### config.mk
export PLATFORM = ihp-sg13g2
export DESIGN_NAME = adder_tree_accum_ctrl
export DESIGN_NICKNAME = d
export VERILOG_FILES = /design/src/rtl/adder_tree_accum_ctrl.sv
export SDC_FILE = /design/constraint.sdc
export NUM_CORES = 1
export LEC_CHECK = 0
export ABC_AREA = 1
export ABC_CLOCK_PERIOD_IN_PS = 3600
export BUFFER_PORTS_ARGS = -buffer_cell sg13g2_buf_4
export CAP_MARGIN = 20
export CORE_UTILIZATION = 40
export CTS_CLUSTER_SIZE = 8
export DETAILED_ROUTE_END_ITERATION = 6
export GPL_TIMING_DRIVEN = 0
export PLACE_DENSITY_LB_ADDON = 0.15
export SYNTH_ARGS = -nofsm -noshare
export SYNTH_HDL_FRONTEND = slang
export SYNTH_SLANG_ARGS = --single-unit
export TNS_END_PERCENT = 100
### constraint.sdc
create_clock -name clk_i -period 3.6 [get_ports clk_i]
set_input_delay 0.54 -clock clk_i [delete_from_list [all_inputs] [get_ports clk_i]]
set_output_delay 0.54 -clock clk_i [all_outputs]
set_load 0.005 [all_outputs]
### src/rtl/adder_tree_accum_ctrl.sv
// rtl/adder_tree_accum_ctrl.sv - streaming adder-tree reduce and saturating accumulate controller
//
// Each job is a programmed number of NumIn-wide signed vector beats. Each beat is
// reduced by a full-precision adder tree and registered into stage s1. Stage s1 is
// then folded into a saturating accumulator. One sum per job is presented on a
// valid/ready output.
//
// Ports:
//   clk_i, rst_ni            clock, asynchronous active-low reset
//   start_i, len_i           job start pulse (sampled in IDLE) and beat count (clamped to MaxLen)
//   abort_i                  synchronous abort, overrides everything else
//   busy_o                   high whenever the FSM is not in IDLE
//   in_valid_i/in_ready_o    input beat handshake; in_data_i carries NumIn x InWidth elements
//   out_valid_o/out_ready_i  result handshake; out_sum_o is the sum, out_ovf_o is the sticky saturation flag
module adder_tree_accum_ctrl #(
    parameter int InWidth  = 16,
    parameter int NumIn    = 9,
    parameter int AccWidth = 32,
    parameter int MaxLen   = 256,
    localparam int LenWidth = $clog2(MaxLen + 1)
) (
    input  logic                     clk_i,
    input  logic                     rst_ni,
    input  logic                     start_i,
    input  logic [LenWidth-1:0]      len_i,
    input  logic                     abort_i,
    output logic                     busy_o,
    input  logic                     in_valid_i,
    output logic                     in_ready_o,
    input  logic [NumIn*InWidth-1:0] in_data_i,
    output logic                     out_valid_o,
    input  logic                     out_ready_i,
    output logic [AccWidth-1:0]      out_sum_o,
    output logic                     out_ovf_o
);

    localparam int TreeWidth = InWidth + $clog2(NumIn);

    if (AccWidth < TreeWidth) begin : g_width_check
        $error("AccWidth too narrow for the adder tree output");
    end

    typedef enum logic [1:0] {
        IDLE  = 2'd0,
        RUN   = 2'd1,
        DRAIN = 2'd2,
        HOLD  = 2'd3
    } state_t;

    localparam logic signed [AccWidth-1:0] AccMax = {1'b0, {(AccWidth-1){1'b1}}};
    localparam logic signed [AccWidth-1:0] AccMin = {1'b1, {(AccWidth-1){1'b0}}};

    state_t                        state_q, state_d;
    logic [LenWidth-1:0]           len_q, cnt_q, len_clamped;
    logic                          s1_valid_q;
    logic signed [TreeWidth-1:0]   s1_sum_q, tree_sum;
    logic signed [InWidth-1:0]     elem;
    logic signed [AccWidth-1:0]    acc_q, acc_next;
    logic signed [AccWidth:0]      acc_wide;
    logic                          acc_sat;
    logic                          ovf_q;
    logic                          in_hs;

    assign len_clamped = (len_i > LenWidth'(MaxLen)) ? LenWidth'(MaxLen) : len_i;

    assign busy_o      = (state_q != IDLE);
    assign in_ready_o  = (state_q == RUN) && (cnt_q < len_q);
    assign in_hs       = in_valid_i && in_ready_o;
    assign out_valid_o = (state_q == HOLD);
    assign out_sum_o   = acc_q;
    assign out_ovf_o   = ovf_q;

    // Full-precision reduction; the result width cannot overflow for NumIn terms.
    always_comb begin
        tree_sum = '0;
        elem     = '0;
        for (int i = 0; i < NumIn; i++) begin
            elem     = in_data_i[i*InWidth +: InWidth];
            tree_sum = tree_sum + TreeWidth'(elem);
        end
    end

    // One guard bit above the accumulator exposes signed overflow of the add.
    always_comb begin
        acc_wide = (AccWidth+1)'(acc_q) + (AccWidth+1)'(s1_sum_q);
        acc_sat  = (acc_wide[AccWidth] != acc_wide[AccWidth-1]);
        if (acc_sat) begin
            acc_next = acc_wide[AccWidth] ? AccMin : AccMax;
        end else begin
            acc_next = acc_wide[AccWidth-1:0];
        end
    end

    always_ff @(posedge clk_i or negedge rst_ni) begin
        if (!rst_ni) begin
            state_q <= IDLE;
        end else begin
            state_q <= state_d;
        end
    end

    always_comb begin
        state_d = state_q;
        case (state_q)
            IDLE: begin
                if (start_i) begin
                    state_d = (len_i == '0) ? HOLD : RUN;
                end
            end
            RUN: begin
                if (in_hs && ((cnt_q + 1'b1) == len_q)) begin
                    state_d = DRAIN;
                end
            end
            // The last beat sits in s1 during this single cycle and is folded into
            // the accumulator on the same edge that enters HOLD.
            DRAIN:   state_d = HOLD;
            HOLD: begin
                if (out_ready_i) begin
                    state_d = IDLE;
                end
            end
            default: state_d = IDLE;
        endcase
        if (abort_i) begin
            state_d = IDLE;
        end
    end

    always_ff @(posedge clk_i or negedge rst_ni) begin
        if (!rst_ni) begin
            len_q      <= '0;
            cnt_q      <= '0;
            s1_valid_q <= 1'b0;
            s1_sum_q   <= '0;
            acc_q      <= '0;
            ovf_q      <= 1'b0;
        end else if (abort_i) begin
            len_q      <= '0;
            cnt_q      <= '0;
            s1_valid_q <= 1'b0;
            acc_q      <= '0;
            ovf_q      <= 1'b0;
        end else begin
            s1_valid_q <= in_hs;
            if (in_hs) begin
                s1_sum_q <= tree_sum;
                cnt_q    <= cnt_q + 1'b1;
            end
            if ((state_q == IDLE) && start_i) begin
                len_q <= len_clamped;
                cnt_q <= '0;
                acc_q <= '0;
                ovf_q <= 1'b0;
            end else if (s1_valid_q) begin
                acc_q <= acc_next;
                if (acc_sat) begin
                    ovf_q <= 1'b1;
                end
            end
        end
    end

endmodule
Yosys cells after proc, flatten, opt, wreduce, memory -nomap -nowiden
Index checks and enable logic that the tools add are counted.
W data, S select, Z words.
Operators by class
  $add $sub $neg: 10
  order comparisons: 2
  equality and inequality tests: 8
  multiplexer cells: 22
  bitwise operators: 1
  reductions and logical operators: 14
Operators with widths (count)
  $mux W32: 5
  $add A20 B16 Y20: 4
  $mux W9: 6
  $add A32 B20 Y33: 1
  $add A19 B16 Y20: 1
  $add A18 B16 Y19: 1
  $add A17 B16 Y18: 1
  $add A16 B16 Y17: 1
  $mux W2: 5
  $add A9 B1 Y9 const B: 1
  $eq A9 B9 Y1: 1
  $gt A9 B9 Y1 const B: 1
  $logic_not A9 Y1: 1
  $lt A9 B9 Y1: 1
  $reduce_bool A3 Y1: 3
  $pmux W2 S4: 1
  $ne A3 B2 Y1 const B: 2
  $mux W1: 5
  $eq A2 B2 Y1 const B: 2
  $logic_and A1 B1 Y1: 4
  $reduce_and A2 Y1: 2
  $reduce_bool A2 Y1: 2
  $ne A3 B3 Y1 const B: 1
  $reduce_and A3 Y1: 1
  4 further kinds: 4
Word-level totals
  register bits after elaboration: 74
  input bits: 159
  output and inout bits: 36
  logic and storage cells: 64

Depth between registers and ports, before layout
Gate-level depths: netlist (run 1).
  depth after elaboration: 8
  mapped depth: 38
  depth with buffers taken out: 38

Worst setup path before layout (run 1)
OpenSTA, ideal clock, no wires.
  path type: input to register
  start: in in_data_i[4]
  end: reg s1_sum_q[18]
  library setup time: 124 ps
  arrival: 2608 ps
  path slack: 868 ps
  cell stages on the path: 26
  path buffers: 0
  cell sequence: xnor2_1 xnor2_1 xor2_1 nor2b_1 a21oi_1 xnor2_1 xor2_1 xor2_1 xnor2_1 xnor2_1 nand2_2 nand3_1 nand2_2 a21oi_2 nand3_1 nand2_2 nand2_2 nand2_2 nand2_2 nand2_2 nand2_2 nand2_2 nand2_2 nand2_2 xnor2_1 a21oi_2
On the way
  word-level cells in the longest chain between the ends: 8
Ends and longest elaborated chain
  start: declaration: line 30  | input logic [NumIn*InWidth-1:0] in_data_i,
  $add A16 B16 Y17: line 79  | tree_sum = tree_sum + TreeWidth'(elem);
  $add A17 B16 Y18: line 79
  $add A18 B16 Y19: line 79
  $add A19 B16 Y20: line 79
  $add A20 B16 Y20 (4 in series): line 79
  end signal: assignment: line 147  | s1_sum_q <= tree_sum;
  end: declaration: line 56  | logic signed [TreeWidth-1:0] s1_sum_q, tree_sum;
No other way between the ends.
A chain may end at the register's enable or synchronous reset.

Worst setup path in the final report (run 1)
  start: reg s1_sum_q[1]
  end: reg acc_q[13] (netlist: out_sum_o[13])
On the way
  word-level cells in the longest chain between the ends: 6
  elaborated cells between the ends (all ways): 7
  those cells by class: add/sub: 1; eq/ne: 1; mux: 5
Ends and longest elaborated chain
  $add A32 B20 Y33 *: line 85  | acc_wide = (AccWidth+1)'(acc_q) + (AccWidth+1)'(s1_sum_q);
  $mux W32 or $ne A1 B1 Y1 (tied branches): line 88, 86
  $mux W32 *: line 87  | if (acc_sat) begin
  $mux W32 *: line 155  | end else if (s1_valid_q) begin
  $mux W32 *: line 150  | if ((state_q == IDLE) && start_i) begin
  $mux W32 *: line 138  | end else if (abort_i) begin
  end signal: assignment: line 156  | acc_q <= acc_next;
  end: declaration: line 58  | logic signed [AccWidth-1:0] acc_q, acc_next;
Mark *: on every way between the ends. The rest lies on a longest branch, timed or not. The select of a mux whose other input is x is not followed.

==> flow_metrics.py, run 1 <==
metrics = {
    "outcome": {
        "status": "complete, but fails checks",
        "violations": "max-fanout violations",
    },
    "sta": {
        "setup_viol": 0,
        "slew-limit-headroom_pct": 88.2,
        "fin_skew_ns": 0.00466,
        "whs_ns": 0.304,
        "fanout_violations": 1,
        "grt_setup_unrepaired": "false",
        "fin_ws_ns": 0.542,
        "slew_violations": 0,
        "finalCritPeriodShare_pct": 84.9,
        "period_needed_ns": 3.06,
        "tightest_slew_ns": 0.295,
        "final-hold-violation-count": 0,
        "tns_ns": 0,
        "max_freq_mhz": 327,
    },
    "power_and_ir_drop": {
        "power_frac_clock_pct": 14.1,
        "pwr_density_cell_nw_per_um2": 342,
        "vdd_drop_max_uv": 21400,
        "p_sw_uw": 2660,
        "combPwrFrac_pct": 61.0,
        "p_int_uw": 4100,
        "power.share.sequential_pct": 24.9,
        "power.static_leakage_uw": 1.33,
        "swShare_pct": 39.4,
    },
    "cells_and_area": {
        "nNetsFinal": 1781,
        "drive_gt1_share_pct": 17.2,
        "mostFrequentLayoutCell": "nand2_1",
        "final_cell_mix": "238 x nand2_1, 196 x buf_4, 161 x nor2_1",
        "n_antenna_cell": 0,
        "fillers": 2411,
        "postLayoutCellArea_um2": 19800,
        "synthToLayoutAreaGrowth_pct": 23.7,
    },
    "global_route": {
        "grt_max_degree": 17,
        "grt.overflow.total": 0,
        "grt_pass1_wl_um": 52300,
        "grt.total_usage_pct": 7.78,
        "antenna_found_initial": 0,
        "grt_pass1_vias": 9097,
    },
    "clock_network": {
        "clk_pin_slew_worst_paths_ns": 0.03,
        "cts_resized": 0,
        "cts_setup_buffers": 0,
        "cts-buffers-inserted": 17,
        "hold_buffers": 0,
        "insertion_delay_ns": 0.30,
        "clock_path_buffers": 2,
        "cts_max_level": 4,
        "clockRootBuffer": "buf_8",
        "cts_tree": "done",
        "clock_sinks": 74,
    },
    "route": {
        "dr.first_iter.drc_count": 255,
        "ant_nets": 0,
        "num_vias": 8510,
        "routed_wl_um": 31700,
        "viasPerCell": 5.23,
        "first_pass_iters": 4,
        "wl_per_cell_um": 19.5,
        "drc": 0,
    },
    "setup_path": {
        "r2r_start": "s1_sum_q[1]$_DFFE_PN0P_",
        "path_class": "reg -> reg",
        "crit_path_top_delay_cell": "dfrbpq_1",
        "arrival_ns": 3.22,
        "r2r_end": "out_sum_o[13]$_DFFE_PN0P_",
        "required_ns": 3.77,
        "critPathMaxStageDelay_ns": 0.21,
        "r2r_cells": 36,
        "cp_common_cell": "nand2_2",
        "crit_fanout": 8,
        "r2r_slack_ns": 0.54,
        "cp-end-kind": "flip-flop",
        "critPathLaunchType": "flip-flop",
    },
    "worst_hold_path": {
        "hp-start": "out_ovf_o$_DFFE_PN0P_",
        "min_to": "out_ovf_o$_DFFE_PN0P_",
        "hold_path_class": "reg -> reg",
        "hold_path_depth": 2,
    },
    "placement": {
        "gp_congestion": 0.578,
        "dp_hpwl_um": 27400,
        "pre_cts_ws_ns": 0.435,
        "port_buffers": 193,
        "postPlaceCellArea_um2": 19000,
    },
    "logic_synthesis": {
        "yosysSeqAreaShare_pct": 22.7,
        "synth_cell_types": 28,
        "syn_inst": 1382,
        "syn_area_um2": 16000,
        "ys_ff_latch": 74,
        "synth_nets": 1541,
        "yosysTopAreaCell": "dfrbpq_1",
        "syn_avg_cell_area_um2": 11.6,
        "synth_area_leaders": "dfrbpq_1 23%, xor2_1 12%, xnor2_1 11%, nand2_1 11%, a21oi_1 7.4%",
        "yosysTopAreaCellShare_pct": 22.7,
        "ys_warn_count": 1,
    },
    "floorplanning": {
        "die_area_um2": 55200,
        "n_tap_cell": 0,
        "initial_core_util_pct": 40.8,
        "die_w_um": 235,
        "core_area_um2": 39200,
        "rows": 52,
        "boundaryPins": 195,
        "chipHeight_um": 235,
    },
    "flow_run": {
        "max_cap_viol_count": 0,
    },
}
==> cell type report <==
cell class	count	area, µm²	share of cell area (%)
Clock inverter	6	32.7	0.165
Multi-Input combinational cell	1140	11300	57.1
Clock buffer	17	749	3.79
Inverter	148	806	4.08
Sequential cell	74	3630	18.3
Buffer	20	252	1.28
Timing Repair Buffer	221	3000	15.2
==> cell usage after synthesis <==
master,number
nand3_1,50
xor2_1,128
nor4_1,3
nor3_1,13
nand2b_2,5
buf_4,3
a21oi_1,131
buf_2,2
or2_2,6
dfrbpq_1,74
nor2_2,3
nor2b_1,39
inv_1,148
or2_1,27
a221oi_1,1
o21ai_1,62
and2_1,38
nand2_2,40
a21oi_2,6
nand2b_1,22
nand2_1,238
xnor2_1,126
buf_1,10
nand4_1,7
nor2_1,161
buf_8,5
a22oi_1,2
a21o_1,32
==> state kept, by name, indices dropped and copies added (netlist names) <==
| signal | cells |
|---|---|
| out_sum_o | 32 |
| state_q | 2 |
| s1_valid_q | 1 |
| cnt_q | 9 |
| out_ovf_o | 1 |
| s1_sum_q | 20 |
| len_q | 9 |
==> worst max-delay path, delay by kind of cell (launching register included) <==
family | cells | cell delay, ns
compound gates | 6 | 0.55
buf+inv | 4 | 0.46
simple gates | 25 | 1.58
flops | 1 | 0.21
xor+xnor | 1 | 0.14
==> metal layers <==
metal,routed length (µm),vias up,track usage [%]
Metal1,-,4899,-
Metal2,17000,3552,18.4
Metal3,14500,59,13.2
Metal4,232,0,0
Metal5,0,-,0
==> worst max path at each step <==
stage,slack (ns),cells after the start,from,endpoint
2_1_floorplan,0.87,26,in_data_i[4],s1_sum_q[18]$_DFFE_PN0P_
3_3_place_gp,0.49,33,in_data_i[49],s1_sum_q[19]$_DFFE_PN0P_
3_5_place_dp,0.44,31,in_data_i[4],s1_sum_q[19]$_DFFE_PN0P_
4_1_cts,0.50,36,s1_sum_q[0]$_DFFE_PN0P_,out_sum_o[13]$_DFFE_PN0P_
5_1_grt,0.16,36,s1_sum_q[0]$_DFFE_PN0P_,out_sum_o[19]$_DFFE_PN0P_
6_report,0.54,36,s1_sum_q[1]$_DFFE_PN0P_,out_sum_o[13]$_DFFE_PN0P_
==> power by group through the flow <==
stage,registers [µW],clock network (µW),logic (µW)
after detailed placement,1700,0,4160
after global placement,1690,0,4090
final,1690,956,4120
after CTS,1690,970,4180
after floorplan,1650,0,3290
after global routing,1720,1010,4680
==> kinds of logic (layout without fill, tap and decap cells) <==
kind of cell | Yosys count | in the layout | share of synthesized area [%]
buffers and inverters | 168 | 412 | 6.62
AND/OR/NAND/NOR | 652 | 652 | 33.3
flip-flops | 74 | 74 | 22.7
AO/OA/AOI/OAI | 234 | 234 | 14.3
XOR/XNOR | 254 | 254 | 23.1
==> through the flow <==
step                std cells  utilization (%)  total power, µW
floorplan                1382                -             4940
global placement         1575             48.0             5790
detailed placement       1603             48.5             5860
CTS                      1626             50.5             6840
global route             1626             50.5             7410
finish                   1626             50.5             6770
No activity file was read; power rests on OpenSTA's default activity.
==> inputs of run 2 (changes only) <==
ABC_CLOCK_PERIOD_IN_PS = 2800   (was 3600)
clock period = 2.8 ns   (was 3.6 ns; I/O delays follow)
==> run 2 against run 1 <==
Compared with the run above:
- the flow still finishes with violations (max-fanout violations)
- global-route usage hardly changed
- via count is 2.8% higher
- non-clock buffer count is 53 higher
- core utilization is 1.8 points higher
- setup slack worse by 0.40 ns
- sequential power is 28% higher
- first-iteration DRC count is 4.7% higher
- largest power group unchanged
==> flow_metrics.py, run 2 (same netlist as run 1, synthesis figures left out) <==
metrics = {
    "outcome": {
        "status": "complete, but fails checks",
        "violations": "max-fanout violations",
    },
    "worst_hold_path": {
        "hold_path_class": "in -> reg",
    },
    "clock_network": {
        "clock_sinks": 74,
        "cts_max_level": 4,
        "clockRootBuffer": "buf_8",
        "cts-buffers-inserted": 17,
        "clock_path_buffers": 2,
        "hold_buffers": 0,
        "cts_tree": "done",
        "insertion_delay_ns": 0.30,
        "clk_pin_slew_worst_paths_ns": 0.03,
    },
    "route": {
        "wl_per_cell_um": 19.4,
        "viasPerCell": 5.21,
        "drc": 0,
        "num_vias": 8750,
        "first_pass_iters": 4,
        "dr.first_iter.drc_count": 267,
        "ant_nets": 0,
        "routed_wl_um": 32600,
    },
    "setup_path": {
        "cp-end-kind": "flip-flop",
        "crit_path_top_delay_cell": "nand3_1",
        "crit_fanout": 4,
        "required_ns": 2.97,
        "path_class": "in -> reg",
        "critPathLaunchType": "primary input",
        "path_delay_family": "simple AND/OR/NAND/NOR gates",
        "critPathMaxStageDelay_ns": 0.22,
        "arrival_ns": 2.83,
        "cp_common_cell": "nand2_2",
        "critPathBufInv": 1,
    },
    "sta": {
        "finalCritPeriodShare_pct": 94.9,
        "max_freq_mhz": 376,
        "fin_ws_ns": 0.142,
        "fin_skew_ns": 0.00474,
        "final-hold-violation-count": 0,
        "slew-limit-headroom_pct": 88.8,
        "fanout_violations": 1,
        "grt_setup_unrepaired": "true",
        "setup_viol": 0,
        "slew_violations": 0,
        "period_needed_ns": 2.66,
        "tightest_slew_ns": 0.281,
    },
    "global_route": {
        "grt_pass1_vias": 9131,
        "grt_max_degree": 17,
        "grt.total_usage_pct": 7.83,
        "antenna_found_initial": 0,
        "grt.overflow.total": 0,
        "grt_pass1_wl_um": 52600,
    },
    "cells_and_area": {
        "synthToLayoutAreaGrowth_pct": 28.2,
        "drive_gt1_share_pct": 20.3,
        "n_antenna_cell": 0,
        "largest_reg_flops": 32,
        "mostFrequentLayoutCell": "nand2_1",
        "fin_cells": 1679,
        "nNetsFinal": 1834,
        "final_cell_mix": "207 x nand2_1, 195 x buf_4, 160 x nor2_1",
    },
    "floorplanning": {
        "initial_core_util_pct": 40.8,
        "core_area_um2": 39200,
        "rows": 52,
        "n_tap_cell": 0,
        "die_w_um": 235,
        "die_area_um2": 55200,
        "boundaryPins": 195,
        "chipHeight_um": 235,
    },
    "placement": {
        "port_buffers": 193,
        "gp_congestion": 0.578,
        "dp.cells": 1603,
        "dp_hpwl_um": 27400,
        "pre_cts_ws_ns": -0.245,
    },
    "power_and_ir_drop": {
        "pwr_density_cell_nw_per_um2": 453,
        "vdd_drop_max_uv": 25900,
        "power.static_leakage_uw": 1.29,
    },
    "flow_run": {
        "max_cap_viol_count": 0,
    },
}
## run 2: worst reg2reg max path: cells and delay by family, from the launching register on
| kind | cells | stage delay (ns) |
|---|---|---|
| compound gates | 7 | 0.61 |
| xor+xnor | 1 | 0.11 |
| buf+inv | 3 | 0.25 |
| flops | 1 | 0.20 |
| simple gates | 24 | 1.34 |
## run 2: timing repair
| action | CTS | global route |
|---|---|---|
| resized for setup | 18 | 55 |
| setup endpoints to repair | 29 | 38 |
| pin swaps | 7 | 43 |
| setup buffers | 8 | 46 |
## run 2: final timing paths
check                                              from                   endpoint  slack, ns  depth (start not counted)
worst min register to register    out_ovf_o$_DFFE_PN0P_      out_ovf_o$_DFFE_PN0P_       0.31                          2
worst min-delay path                           len_i[3]       len_q[3]$_DFFE_PN0P_       0.30                          3
max in group asynchronous                        rst_ni       cnt_q[3]$_DFFE_PN0P_       1.66                          4
worst max register to register  s1_sum_q[1]$_DFFE_PN0P_  out_sum_o[30]$_DFFE_PN0P_       0.18                         35
min in group asynchronous                        rst_ni  out_sum_o[25]$_DFFE_PN0P_       0.57                          2
worst max-delay path                       in_data_i[1]   s1_sum_q[18]$_DFFE_PN0P_       0.14                         31
## run 2: through the flow
step / setup TNS [ns] / hold WS, ns / power, µW / utilization (%) / cell area (µm²)
after global placement: -0.527 / 0.299 / 7440 / 48.0 / 18800
final: 0 / 0.299 / 9280 / 52.3 / 20500
after global routing: -1.11 / 0.282 / 10100 / 52.3 / 20500
after detailed placement: -5.62 / 0.305 / 7530 / 48.5 / 19000
after floorplan: 0 / 0.269 / 6360 / - / 16000
after CTS: 0 / 0.281 / 8860 / 50.8 / 19900
## run 2: final cells by class
cell class	count	area, µm²
inverters	148	813
repair buffers	275	3520
clock buffers	17	749
flip-flops and latches	74	3630
multi-input cells	1140	11500
fillers	2388	18700
plain buffers	19	238
clock inverters	6	32.7
## run 2: layer usage
| layer | GRT usage [%] | routed length, µm |
|---|---|---|
| Metal2 | 18.6 | 17500 |
| Metal3 | 13.2 | 14600 |
| Metal5 | 0 | 0 |
| Metal4 | 0 | 476 |
## run 2: report_power, final
part | total, µW | internal [µW] | switching (µW)
registers | 2170 | 1950 | 226
clock network | 1230 | 860 | 366
logic | 5880 | 2800 | 3080
